===== config.mk =====
export PLATFORM = asap7
export DESIGN_NAME = ascon_regfile_flat
export DESIGN_NICKNAME = d
export VERILOG_FILES = /design/src/rtl/ascon_regfile_if.sv /design/src/rtl/ascon_regfile.sv /design/src/flat_wrapper.sv
export SDC_FILE = /design/constraint.sdc
export NUM_CORES = 1
export LEC_CHECK = 0
export BUFFER_PORTS_ARGS = -buffer_cell BUFx4_ASAP7_75t_R
export CAP_MARGIN = 20
export CORE_ASPECT_RATIO = 1.1
export CORE_MARGIN = 0.5
export CORE_UTILIZATION = 56
export CORNER = TC
export CTS_CLUSTER_SIZE = 25
export DETAILED_ROUTE_END_ITERATION = 10
export GPL_ROUTABILITY_DRIVEN = 0
export PLACE_DENSITY = 0.84
export SYNTH_ARGS = -nofsm -noshare
export SYNTH_HDL_FRONTEND = slang
export SYNTH_SLANG_ARGS = --single-unit

===== constraint.sdc =====
# times in ps, capacitances in fF
create_clock -name clk -period 656 [get_ports clk]
set_clock_uncertainty 20 [all_clocks]
set_input_delay 0 -clock clk [delete_from_list [all_inputs] [get_ports clk]]
set_output_delay 0 -clock clk [all_outputs]
set_load 2 [all_outputs]

===== src/rtl/ascon_regfile_if.sv =====
// Bus bundle for the Ascon register file: writeback/serial-load inputs, state words,
// readout control, and register/readout outputs. The master drives, the slave is the regfile.
interface ascon_regfile_if;
  logic         wrback_en;
  logic [1:0]   wrback_sel;
  logic [127:0] wrback_val;
  logic         sin_en;
  logic [1:0]   sin_sel;
  logic         sin_bit;
  logic [63:0]  S_0_reg;
  logic [63:0]  S_1_reg;
  logic [63:0]  S_2_reg;
  logic [63:0]  S_3_reg;
  logic [63:0]  S_4_reg;
  logic         rd_start;
  logic [2:0]   rd_sel;
  logic [127:0] reg0_128b;
  logic [127:0] reg1_128b;
  logic [127:0] reg2_128b;
  logic         sout;
  logic         sout_valid;
  logic         rd_busy;
  logic         rd_done;

  modport master (
    output wrback_en, wrback_sel, wrback_val,
    output sin_en, sin_sel, sin_bit,
    output S_0_reg, S_1_reg, S_2_reg, S_3_reg, S_4_reg,
    output rd_start, rd_sel,
    input  reg0_128b, reg1_128b, reg2_128b,
    input  sout, sout_valid, rd_busy, rd_done
  );

  modport slave (
    input  wrback_en, wrback_sel, wrback_val,
    input  sin_en, sin_sel, sin_bit,
    input  S_0_reg, S_1_reg, S_2_reg, S_3_reg, S_4_reg,
    input  rd_start, rd_sel,
    output reg0_128b, reg1_128b, reg2_128b,
    output sout, sout_valid, rd_busy, rd_done
  );
endinterface


===== src/rtl/ascon_regfile.sv =====
// Three 128-bit Ascon registers with writeback/serial load and an MSB-first serial readout.
// Define ASCON_READOUT_PARITY_EN to append an even-parity bit (PAR state) after each readout.
//
// state | meaning
// IDLE  | waiting for rd_start with a valid rd_sel
// LOAD  | snapshot source into buffer, preset bit counter to N-1
// SHIFT | drive buf[127] on sout, shift left, count down
// PAR   | drive accumulated parity bit (parity build only)
// DONE  | one-cycle rd_done pulse
module ascon_regfile (
  input  logic                 clk,
  input  logic                 rst_n,
  ascon_regfile_if.slave       bus
);

  typedef enum logic [2:0] {
    ST_IDLE  = 3'd0,
    ST_LOAD  = 3'd1,
    ST_SHIFT = 3'd2,
`ifdef ASCON_READOUT_PARITY_EN
    ST_PAR   = 3'd3,
`endif
    ST_DONE  = 3'd4
  } state_t;

  state_t       r_state;
  state_t       w_state_nxt;
  logic [127:0] r_regs [3];
  logic [2:0]   r_sel;
  logic [127:0] r_buf;
  logic [6:0]   r_cnt;
  logic [127:0] w_src;
  logic         w_start_ok;
  logic         w_sout;
  logic         w_sout_valid;
  logic         w_rd_done;
  logic         w_unused;
`ifdef ASCON_READOUT_PARITY_EN
  logic         r_par;
`endif

  // S_4 is part of the state bundle but deliberately not readable
  assign w_unused = ^bus.S_4_reg;

  // Writeback takes priority over a serial bit aimed at the same register
  always_ff @(posedge clk) begin
    if (!rst_n) begin
      for (int i = 0; i < 3; i++) r_regs[i] <= '0;
    end else begin
      for (int i = 0; i < 3; i++) begin
        if (bus.wrback_en && (bus.wrback_sel == 2'(i))) begin
          r_regs[i] <= bus.wrback_val;
        end else if (bus.sin_en && (bus.sin_sel == 2'(i))) begin
          r_regs[i] <= {r_regs[i][126:0], bus.sin_bit};
        end
      end
    end
  end

  assign bus.reg0_128b = r_regs[0];
  assign bus.reg1_128b = r_regs[1];
  assign bus.reg2_128b = r_regs[2];

  assign w_start_ok = bus.rd_start && (bus.rd_sel != 3'd3);

  always_comb begin
    w_src = '0;
    case (r_sel)
      3'd0:    w_src = r_regs[0];
      3'd1:    w_src = r_regs[1];
      3'd2:    w_src = r_regs[2];
      3'd4:    w_src = {bus.S_0_reg, 64'd0};
      3'd5:    w_src = {bus.S_1_reg, 64'd0};
      3'd6:    w_src = {bus.S_2_reg, 64'd0};
      3'd7:    w_src = {bus.S_3_reg, 64'd0};
      default: w_src = '0;
    endcase
  end

  always_ff @(posedge clk) begin
    if (!rst_n) begin
      r_state <= ST_IDLE;
    end else begin
      r_state <= w_state_nxt;
    end
  end

  always_comb begin
    w_state_nxt  = r_state;
    w_sout       = 1'b0;
    w_sout_valid = 1'b0;
    w_rd_done    = 1'b0;
    case (r_state)
      ST_IDLE: begin
        if (w_start_ok) w_state_nxt = ST_LOAD;
      end
      ST_LOAD: begin
        w_state_nxt = ST_SHIFT;
      end
      ST_SHIFT: begin
        w_sout       = r_buf[127];
        w_sout_valid = 1'b1;
        if (r_cnt == 7'd0) begin
`ifdef ASCON_READOUT_PARITY_EN
          w_state_nxt = ST_PAR;
`else
          w_state_nxt = ST_DONE;
`endif
        end
      end
`ifdef ASCON_READOUT_PARITY_EN
      ST_PAR: begin
        w_sout       = r_par;
        w_sout_valid = 1'b1;
        w_state_nxt  = ST_DONE;
      end
`endif
      ST_DONE: begin
        w_rd_done   = 1'b1;
        w_state_nxt = ST_IDLE;
      end
      default: begin
        w_state_nxt = ST_IDLE;
      end
    endcase
  end

  // Readout datapath; the buffer is a LOAD-time snapshot, so later writes cannot disturb it
  always_ff @(posedge clk) begin
    if (!rst_n) begin
      r_sel <= '0;
      r_buf <= '0;
      r_cnt <= '0;
`ifdef ASCON_READOUT_PARITY_EN
      r_par <= 1'b0;
`endif
    end else begin
      case (r_state)
        ST_IDLE: begin
          if (w_start_ok) r_sel <= bus.rd_sel;
        end
        ST_LOAD: begin
          r_buf <= w_src;
          r_cnt <= r_sel[2] ? 7'd63 : 7'd127;
`ifdef ASCON_READOUT_PARITY_EN
          r_par <= 1'b0;
`endif
        end
        ST_SHIFT: begin
          r_buf <= {r_buf[126:0], 1'b0};
          r_cnt <= r_cnt - 7'd1;
`ifdef ASCON_READOUT_PARITY_EN
          r_par <= r_par ^ r_buf[127];
`endif
        end
        default: begin
        end
      endcase
    end
  end

  assign bus.sout       = w_sout;
  assign bus.sout_valid = w_sout_valid;
  assign bus.rd_busy    = (r_state != ST_IDLE);
  assign bus.rd_done    = w_rd_done;

endmodule


===== src/flat_wrapper.sv =====
// flat-port wrapper written by rule: the top's interface ports become plain ports
module ascon_regfile_flat 
  (clk, rst_n, bus_wrback_en, bus_wrback_sel, bus_wrback_val, bus_sin_en, bus_sin_sel, bus_sin_bit, bus_S_0_reg, bus_S_1_reg, bus_S_2_reg, bus_S_3_reg, bus_S_4_reg, bus_rd_start, bus_rd_sel, bus_reg0_128b, bus_reg1_128b, bus_reg2_128b, bus_sout, bus_sout_valid, bus_rd_busy, bus_rd_done);
  ascon_regfile_if bus_i ();
  input  logic clk;
  input  logic rst_n;
  input wire logic [$bits(bus_i.wrback_en)-1:0] bus_wrback_en;
  input wire logic [$bits(bus_i.wrback_sel)-1:0] bus_wrback_sel;
  input wire logic [$bits(bus_i.wrback_val)-1:0] bus_wrback_val;
  input wire logic [$bits(bus_i.sin_en)-1:0] bus_sin_en;
  input wire logic [$bits(bus_i.sin_sel)-1:0] bus_sin_sel;
  input wire logic [$bits(bus_i.sin_bit)-1:0] bus_sin_bit;
  input wire logic [$bits(bus_i.S_0_reg)-1:0] bus_S_0_reg;
  input wire logic [$bits(bus_i.S_1_reg)-1:0] bus_S_1_reg;
  input wire logic [$bits(bus_i.S_2_reg)-1:0] bus_S_2_reg;
  input wire logic [$bits(bus_i.S_3_reg)-1:0] bus_S_3_reg;
  input wire logic [$bits(bus_i.S_4_reg)-1:0] bus_S_4_reg;
  input wire logic [$bits(bus_i.rd_start)-1:0] bus_rd_start;
  input wire logic [$bits(bus_i.rd_sel)-1:0] bus_rd_sel;
  output wire logic [$bits(bus_i.reg0_128b)-1:0] bus_reg0_128b;
  output wire logic [$bits(bus_i.reg1_128b)-1:0] bus_reg1_128b;
  output wire logic [$bits(bus_i.reg2_128b)-1:0] bus_reg2_128b;
  output wire logic [$bits(bus_i.sout)-1:0] bus_sout;
  output wire logic [$bits(bus_i.sout_valid)-1:0] bus_sout_valid;
  output wire logic [$bits(bus_i.rd_busy)-1:0] bus_rd_busy;
  output wire logic [$bits(bus_i.rd_done)-1:0] bus_rd_done;
  assign bus_i.wrback_en = bus_wrback_en;
  assign bus_i.wrback_sel = bus_wrback_sel;
  assign bus_i.wrback_val = bus_wrback_val;
  assign bus_i.sin_en = bus_sin_en;
  assign bus_i.sin_sel = bus_sin_sel;
  assign bus_i.sin_bit = bus_sin_bit;
  assign bus_i.S_0_reg = bus_S_0_reg;
  assign bus_i.S_1_reg = bus_S_1_reg;
  assign bus_i.S_2_reg = bus_S_2_reg;
  assign bus_i.S_3_reg = bus_S_3_reg;
  assign bus_i.S_4_reg = bus_S_4_reg;
  assign bus_i.rd_start = bus_rd_start;
  assign bus_i.rd_sel = bus_rd_sel;
  assign bus_reg0_128b = bus_i.reg0_128b;
  assign bus_reg1_128b = bus_i.reg1_128b;
  assign bus_reg2_128b = bus_i.reg2_128b;
  assign bus_sout = bus_i.sout;
  assign bus_sout_valid = bus_i.sout_valid;
  assign bus_rd_busy = bus_i.rd_busy;
  assign bus_rd_done = bus_i.rd_done;
  ascon_regfile u_core (.clk(clk), .rst_n(rst_n), .bus(bus_i));
endmodule

==> results.cfg, run 1 <==
[run_status]
status = finished with violations
violations = slew limit

[clocking]
cts.htree.levels = 1
cts_resized = 0
cts.sink_count = 525
clk_pin_slew_ps = 20
tritoncts = built
root_buffer = BUFx8
cts_buffer_depth = 3
postCtsSetupBuffers = 0
cts_hold_buf = 857
cts_buffers = 29
clock_latency_ps = 108

[min_path]
whs_endpoint = u_core.r_buf[64]$_SDFFE_PN0P_
hold_class = input pin to register
min_from = bus_S_1_reg[0]
min_path_cells = 8

[die]
die_area_um2 = 830.6
core_area_um2 = 764.4
die_h_um = 30.18
io-pin-count = 849
start_util_pct = 56.70
num_rows = 107
fp.dieW_um = 27.53

[timing]
rsz0062_at_grt = false
drv_slew = 135
fmax_mhz = 1804
fin_crit_sh_pct = 84.50
finalHoldViolCount = 0
final.setup.tns_ps = 0
tightest_slew_ps = 400.0
max-slew-margin-rel_pct = -25.01
period_minus_slack_ps = 554.3
setup_violations = 0
finalWorstSetupSlack_ps = 101.7

[critical_path]
rr_startpoint = u_core.r_sel[0]$_SDFFE_PN0P_
r2r_cells = 8
cp.arrival_ps = 618
crit_fanout = 55
rr_endpoint = u_core.r_buf[73]$_SDFFE_PN0P_
reg2reg_slack_ps = 102
worstPathRequired_ps = 719
worstSetupPathType = register to register
cp-start-kind = register
crit_path_end_kind = register

[detailed_routing]
wl_m4_mm = 3.371
drt_wl_total_mm = 17.86
wl_m3_mm = 8.441
vias = 47980
ant_nets = 0
post_drt_wl_per_cell_um = 3.137
via_per_inst = 8.429
drc_errors = 0
drt_iter0_markers = 1492
m2_length_mm = 4.439
drtPass1Iterations = 6

[yosys]
yosys_warnings = 1
seq_area_frac_synth_pct = 35.32
synthTopCellsByArea = DFFHQNx1 (35%), OA211x2 (8.9%), NAND2x1 (8.2%), OA21x2 (6.7%), AOI22x1 (6.6%)
synth_top_area_share_pct = 35.32
netlist_top_cells_count = INVx1 (537), DFFHQNx1 (525), NAND2x1 (404), OA211x2 (332), OA21x2 (283)
syn-mean-instance-area_um2 = 0.1252
syn_area_um2 = 433.4
yosys.cell_count.top_type = INVx1
yosys.area.top_type = DFFHQNx1
synth_flop_cell = DFFHQNx1
asyncSetResetFlopFracSynth_pct = 0
ys_ff_latch = 525
syn_nets = 3922
yosysUniqueCellTypes = 39
synth_cells = 3461

[global_route]
grt_pass1_vias = 38780
grt_max_degree = 128
grtUsageTotal_pct = 22.13
grt_first_pass_wirelength_mm = 22.96
overflow = 0

[final_layout]
fin_area_um2 = 614.9
drive_above_1_share_pct = 56.07
nets = 5863
diodes = 0
area_growth_pct = 41.86
fin_cells = 5692

[placed_design]
place_ws_ps = 140.9
post_dp_cell_area_um2 = 499.3
dp.final_hpwl_mm = 10.34
portBuffers = 784
post-place-cells = 4225

[power_and_ir_drop]
combPwrFrac_pct = 34.2
intPower_mw = 1.955
clkPwrFrac_pct = 25.9
power_frac_seq_pct = 39.9
swShare_pct = 31.79
ir_drop_mv = 3.787
p_switching_mw = 0.9115
leakagePower_nw = 588.0
power.total_mw = 2.867
power_density_nw_per_um2 = 4663

[run]
drv_cap = 0
[worst max-delay path, cell delays in order, from the launching register on]
cell and delay, ps:
DFFHQNx2 67, BUFx3 62, AND2x2 132, NAND2x1 90
OA222x2 61, AO21x1 24, BUFx2 21, AOI21x1 11
BUFx2 25
[state kept, by name, summed over array words and instances (netlist names)]
register,cells
u_core.r_buf,128
u_core.r_state,3
u_core.r_cnt,7
u_core.r_regs,384
u_core.r_sel,3
[worst max-delay path by stage]
stage,from,to
after floorplan,u_core.r_state[0]$_SDFFE_PN0P_,u_core.r_buf[5]$_SDFFE_PN0P_
after global placement,u_core.r_sel[1]$_SDFFE_PN0P_,u_core.r_buf[4]$_SDFFE_PN0P_
after detailed placement,u_core.r_sel[1]$_SDFFE_PN0P_,u_core.r_buf[7]$_SDFFE_PN0P_
after CTS,u_core.r_sel[1]$_SDFFE_PN0P_,u_core.r_buf[20]$_SDFFE_PN0P_
after global routing,u_core.r_sel[0]$_SDFFE_PN0P_,u_core.r_buf[73]$_SDFFE_PN0P_
final,u_core.r_sel[0]$_SDFFE_PN0P_,u_core.r_buf[73]$_SDFFE_PN0P_
[layer usage]
metal	up-vias	global-route usage, %	part of all wire, %
M7	-	0.1285	0.15
M1	16160	-	-
M3	6329	43.91	47
M4	1336	8.697	19
M6	6	0.03813	0.17
M5	43	9.844	8.6
M2	24100	46.07	25
[layout make-up]
type	instances	area, µm²
Multi-Input combinational cell	2057	228.5
Timing Repair Buffer	2248	189.1
Sequential cell	525	153.1
Fill cell	2656	149.6
Inverter	541	23.81
Clock buffer	46	11.94
Tap cell	268	7.815
Clock inverter	7	0.5540
[cell families (layout without fill, tap and decap cells)]
logic type | Yosys count | after routing | share of synthesized area [%]
compound gates | 1472 | 1472 | 40.73
buf+inv | 879 | 2842 | 11.97
simple gates | 584 | 584 | 11.94
flops | 525 | 525 | 35.32
xor+xnor | 1 | 1 | 0.03700
[through the flow]
| step | utilization [%] | hold WS (ps) |
|---|---|---|
| 4_1_cts | 75.12 | -82.64 |
| 6_report | 80.43 | 2.653 |
| 3_3_place_gp | 65.29 | 16.39 |
| 2_1_floorplan | - | -11.68 |
| 3_5_place_dp | 65.32 | 17.15 |
| 5_1_grt | 80.43 | 0.5785 |
[placed cells by master (no fill, tap or decap), types with 10 or more instances in the layout]
master,netlist,final
OA21x2,283,283
OR3x1,14,14
BUFx2,244,1419
AO22x2,14,14
BUFx10,0,10
OAI22x1,184,184
OA211x2,332,332
NAND2x1,404,404
AND3x1,65,65
AOI21x1,14,14
BUFx4,0,783
AO221x1,52,52
INVx1,537,537
AND2x2,72,72
DFFHQNx1,525,522
BUFx6f,26,16
AO32x1,121,121
AO21x1,201,201
AO22x1,52,52
BUFx16f,0,26
AOI22x1,197,197
BUFx3,59,28
[power groups by stage]
stage	Clock (mW)	Sequential (mW)	Combinational, mW
floorplan	0	1.16	0.532
detailed placement	0	1.17	0.763
global placement	0	1.17	0.760
CTS	0.726	1.14	0.868
finish	0.741	1.14	0.982
global route	0.756	1.14	0.999
(Power assumes the default switching activity.)
==> run 2: changes to the inputs <==
--- a/config.mk
+++ b/config.mk
@@ -9,12 +9,12 @@
 export CAP_MARGIN = 20
 export CORE_ASPECT_RATIO = 1.1
 export CORE_MARGIN = 0.5
-export CORE_UTILIZATION = 56
+export CORE_UTILIZATION = 55
 export CORNER = TC
 export CTS_CLUSTER_SIZE = 25
 export DETAILED_ROUTE_END_ITERATION = 10
 export GPL_ROUTABILITY_DRIVEN = 0
-export PLACE_DENSITY = 0.84
+export PLACE_DENSITY = 0.83
 export SYNTH_ARGS = -nofsm -noshare
 export SYNTH_HDL_FRONTEND = slang
 export SYNTH_SLANG_ARGS = --single-unit
==> constraint.sdc (replaced) <==
# times in ps, capacitances in fF
create_clock -name clk -period 530 [get_ports clk]
set_clock_uncertainty 20 [all_clocks]
set_input_delay 0 -clock clk [delete_from_list [all_inputs] [get_ports clk]]
set_output_delay 0 -clock clk [all_outputs]
set_load 2 [all_outputs]
==> run 2 against run 1 <==
  * The flow now finishes without violations
  * Critical endpoint is now u_core.r_buf[95]$_SDFFE_PN0P_
  * Worst hold slack got worse by 0.51 ps
  * Largest cell class unchanged
  * Non-clock buffer count fell by 9
  * Power rose by 24%
  * Flip-flop and latch count did not move
==> results.cfg, run 2 (synthesis results as in run 1) <==
[detailed_routing]
drtPass1Iterations = 5
drt_wl_total_mm = 17.31
vias = 47360
post_drt_wl_per_cell_um = 3.045
via_per_inst = 8.331
ant_nets = 0
drc_errors = 0
drt_iter0_markers = 1538

[die]
start_util_pct = 55.72
num_rows = 108
core_area_um2 = 777.9
io-pin-count = 849
die_area_um2 = 845.3
die_h_um = 30.44
fp.dieW_um = 27.77

[timing]
drv_slew = 0
setup_violations = 0
max-slew-margin-rel_pct = 19.77
finalHoldViolCount = 0
fmax_mhz = 2003
fin_crit_sh_pct = 94.19
period_minus_slack_ps = 499.2
final.setup.tns_ps = 0
rsz0062_at_grt = false
tightest_slew_ps = 256.7

[global_route]
grt_pass1_vias = 38850
grtUsageTotal_pct = 22.10
grt_max_degree = 151
grt_first_pass_wirelength_mm = 23.30
overflow = 0

[run]
drv_cap = 0

[critical_path]
r2r_cells = 10
crit_buf_inv = 6
worst-path-stages = 10
crit_fanout = 80
cp.arrival_ps = 577
crit_path_end_kind = register
cpPeakStageDelay_ps = 107
worstSetupPathType = register to register
timing.critical_path.max_delay_family = buffers and inverters
cp_slowest_cell = DFFHQNx3
cp-start-kind = register
worstPathRequired_ps = 607
crit_top_cell = BUFx2
reg2reg_slack_ps = 31
crit_path_cell_trace = INVx3 > BUFx10 > AO32x1 > AO21x1 > BUFx2 > OR4x1 > BUFx2 > BUFx2 > AO22x2 > BUFx2

[power_and_ir_drop]
swShare_pct = 31.34
intPower_mw = 2.447
ir_drop_mv = 4.275
power_density_nw_per_um2 = 5788
clkPwrFrac_pct = 26.5
power_frac_seq_pct = 39.7
p_switching_mw = 1.117
leakagePower_nw = 591.8
combPwrFrac_pct = 33.8

[clocking]
root_buffer = BUFx8
cts.sink_count = 525
tritoncts = built
cts.htree.levels = 1
clk_pin_slew_ps = 19
cts_buffers = 29
cts_buffer_depth = 3
postCtsSetupBuffers = 0
cts_hold_buf = 864
cts_resized = 0
clock_latency_ps = 104

[final_layout]
largest_reg_flops = 384
area_growth_pct = 42.11
multi_input_area_um2 = 228.5
largest_register = u_core.r_regs
seqCellArea_um2 = 153.1
fill_cells = 2857
mostFrequentLayoutCell = BUFx2
top_regs = u_core.r_regs (384), u_core.r_buf (128), u_core.r_cnt (7)
final_cell_mix = BUFx2 (1375), BUFx4 (783), INVx1 (537)
final_util_pct = 79.19
fin_cells = 5684
nets = 5854
drive_above_1_share_pct = 55.98
diodes = 0

[min_path]
min_path_cells = 5
hold_class = input pin to register

[placed_design]
dp.final_hpwl_mm = 10.73
post-place-cells = 4261
portBuffers = 784

[run_status]
status = finished, final reports clean
-- run 2: cell types whose count changed in the layout (fill, tap and decap cells not counted) --
cell and delta:
BUFx10 +5, BUFx2 -44, BUFx3 +21, BUFx4f -2, BUFx6f +12, INVx3 -5
INVx5 +2
-- run 2: path summary, 6_finish.rpt --
kind / start / endpoint
setup / recovery: u_core.r_sel[2]$_SDFFE_PN0P_ / u_core.r_buf[95]$_SDFFE_PN0P_
hold / removal: bus_wrback_sel[1] / u_core.r_regs[0][91]$_SDFFCE_PN0P_
setup reg to reg: u_core.r_sel[2]$_SDFFE_PN0P_ / u_core.r_buf[95]$_SDFFE_PN0P_
hold reg to reg: u_core.r_regs[0][127]$_SDFFCE_PN0P_ / u_core.r_regs[0][127]$_SDFFCE_PN0P_
-- run 2: through the flow --
stage	power (mW)	setup slack [ps]	area (µm²)	hold slack, ps
after global placement	2.394	113.8	503.0	16.26
after floorplan	2.091	242.6	433.4	-11.68
final	3.565	30.77	616.0	2.147
after CTS	3.420	110.9	578.9	-79.76
after global routing	3.607	24.73	616.0	0.2659
after detailed placement	2.400	111.1	503.0	16.81
-- run 2: layout make-up --
cell class	instances	area share, %
clock buffers	47	2.043
clock inverters	4	0.06391
inverters	541	3.865
multi-input cells	2057	37.09
flip-flops and latches	525	24.86
well taps	271	1.283
repair buffers	2239	30.79
-- run 2: worst register-to-register path, delay by kind of cell (launching register included) --
kind                   cells  stage delay (ps)
AOI/OAI and AO/OA          3              117
buffers and inverters      6              212
DFF                        1              107
and+or+nand+nor            1               38
-- run 2: layer usage --
metal  vias up  track usage (%)  wire [µm]
M7           -                0         17
M6           5           0.3559         55
M5          32            8.754       1282
M4        1145            8.391       3270
M3        6167            44.64       8282
M2       23870            46.20       4398
M1       16140                -          -
-- run 2: power groups by stage --
stage,Sequential [mW],Clock (mW),Combinational [mW]
floorplan,1.43,0,0.659
CTS,1.41,0.928,1.08
finish,1.42,0.945,1.20
global route,1.42,0.961,1.23
detailed placement,1.45,0,0.949
global placement,1.45,0,0.945
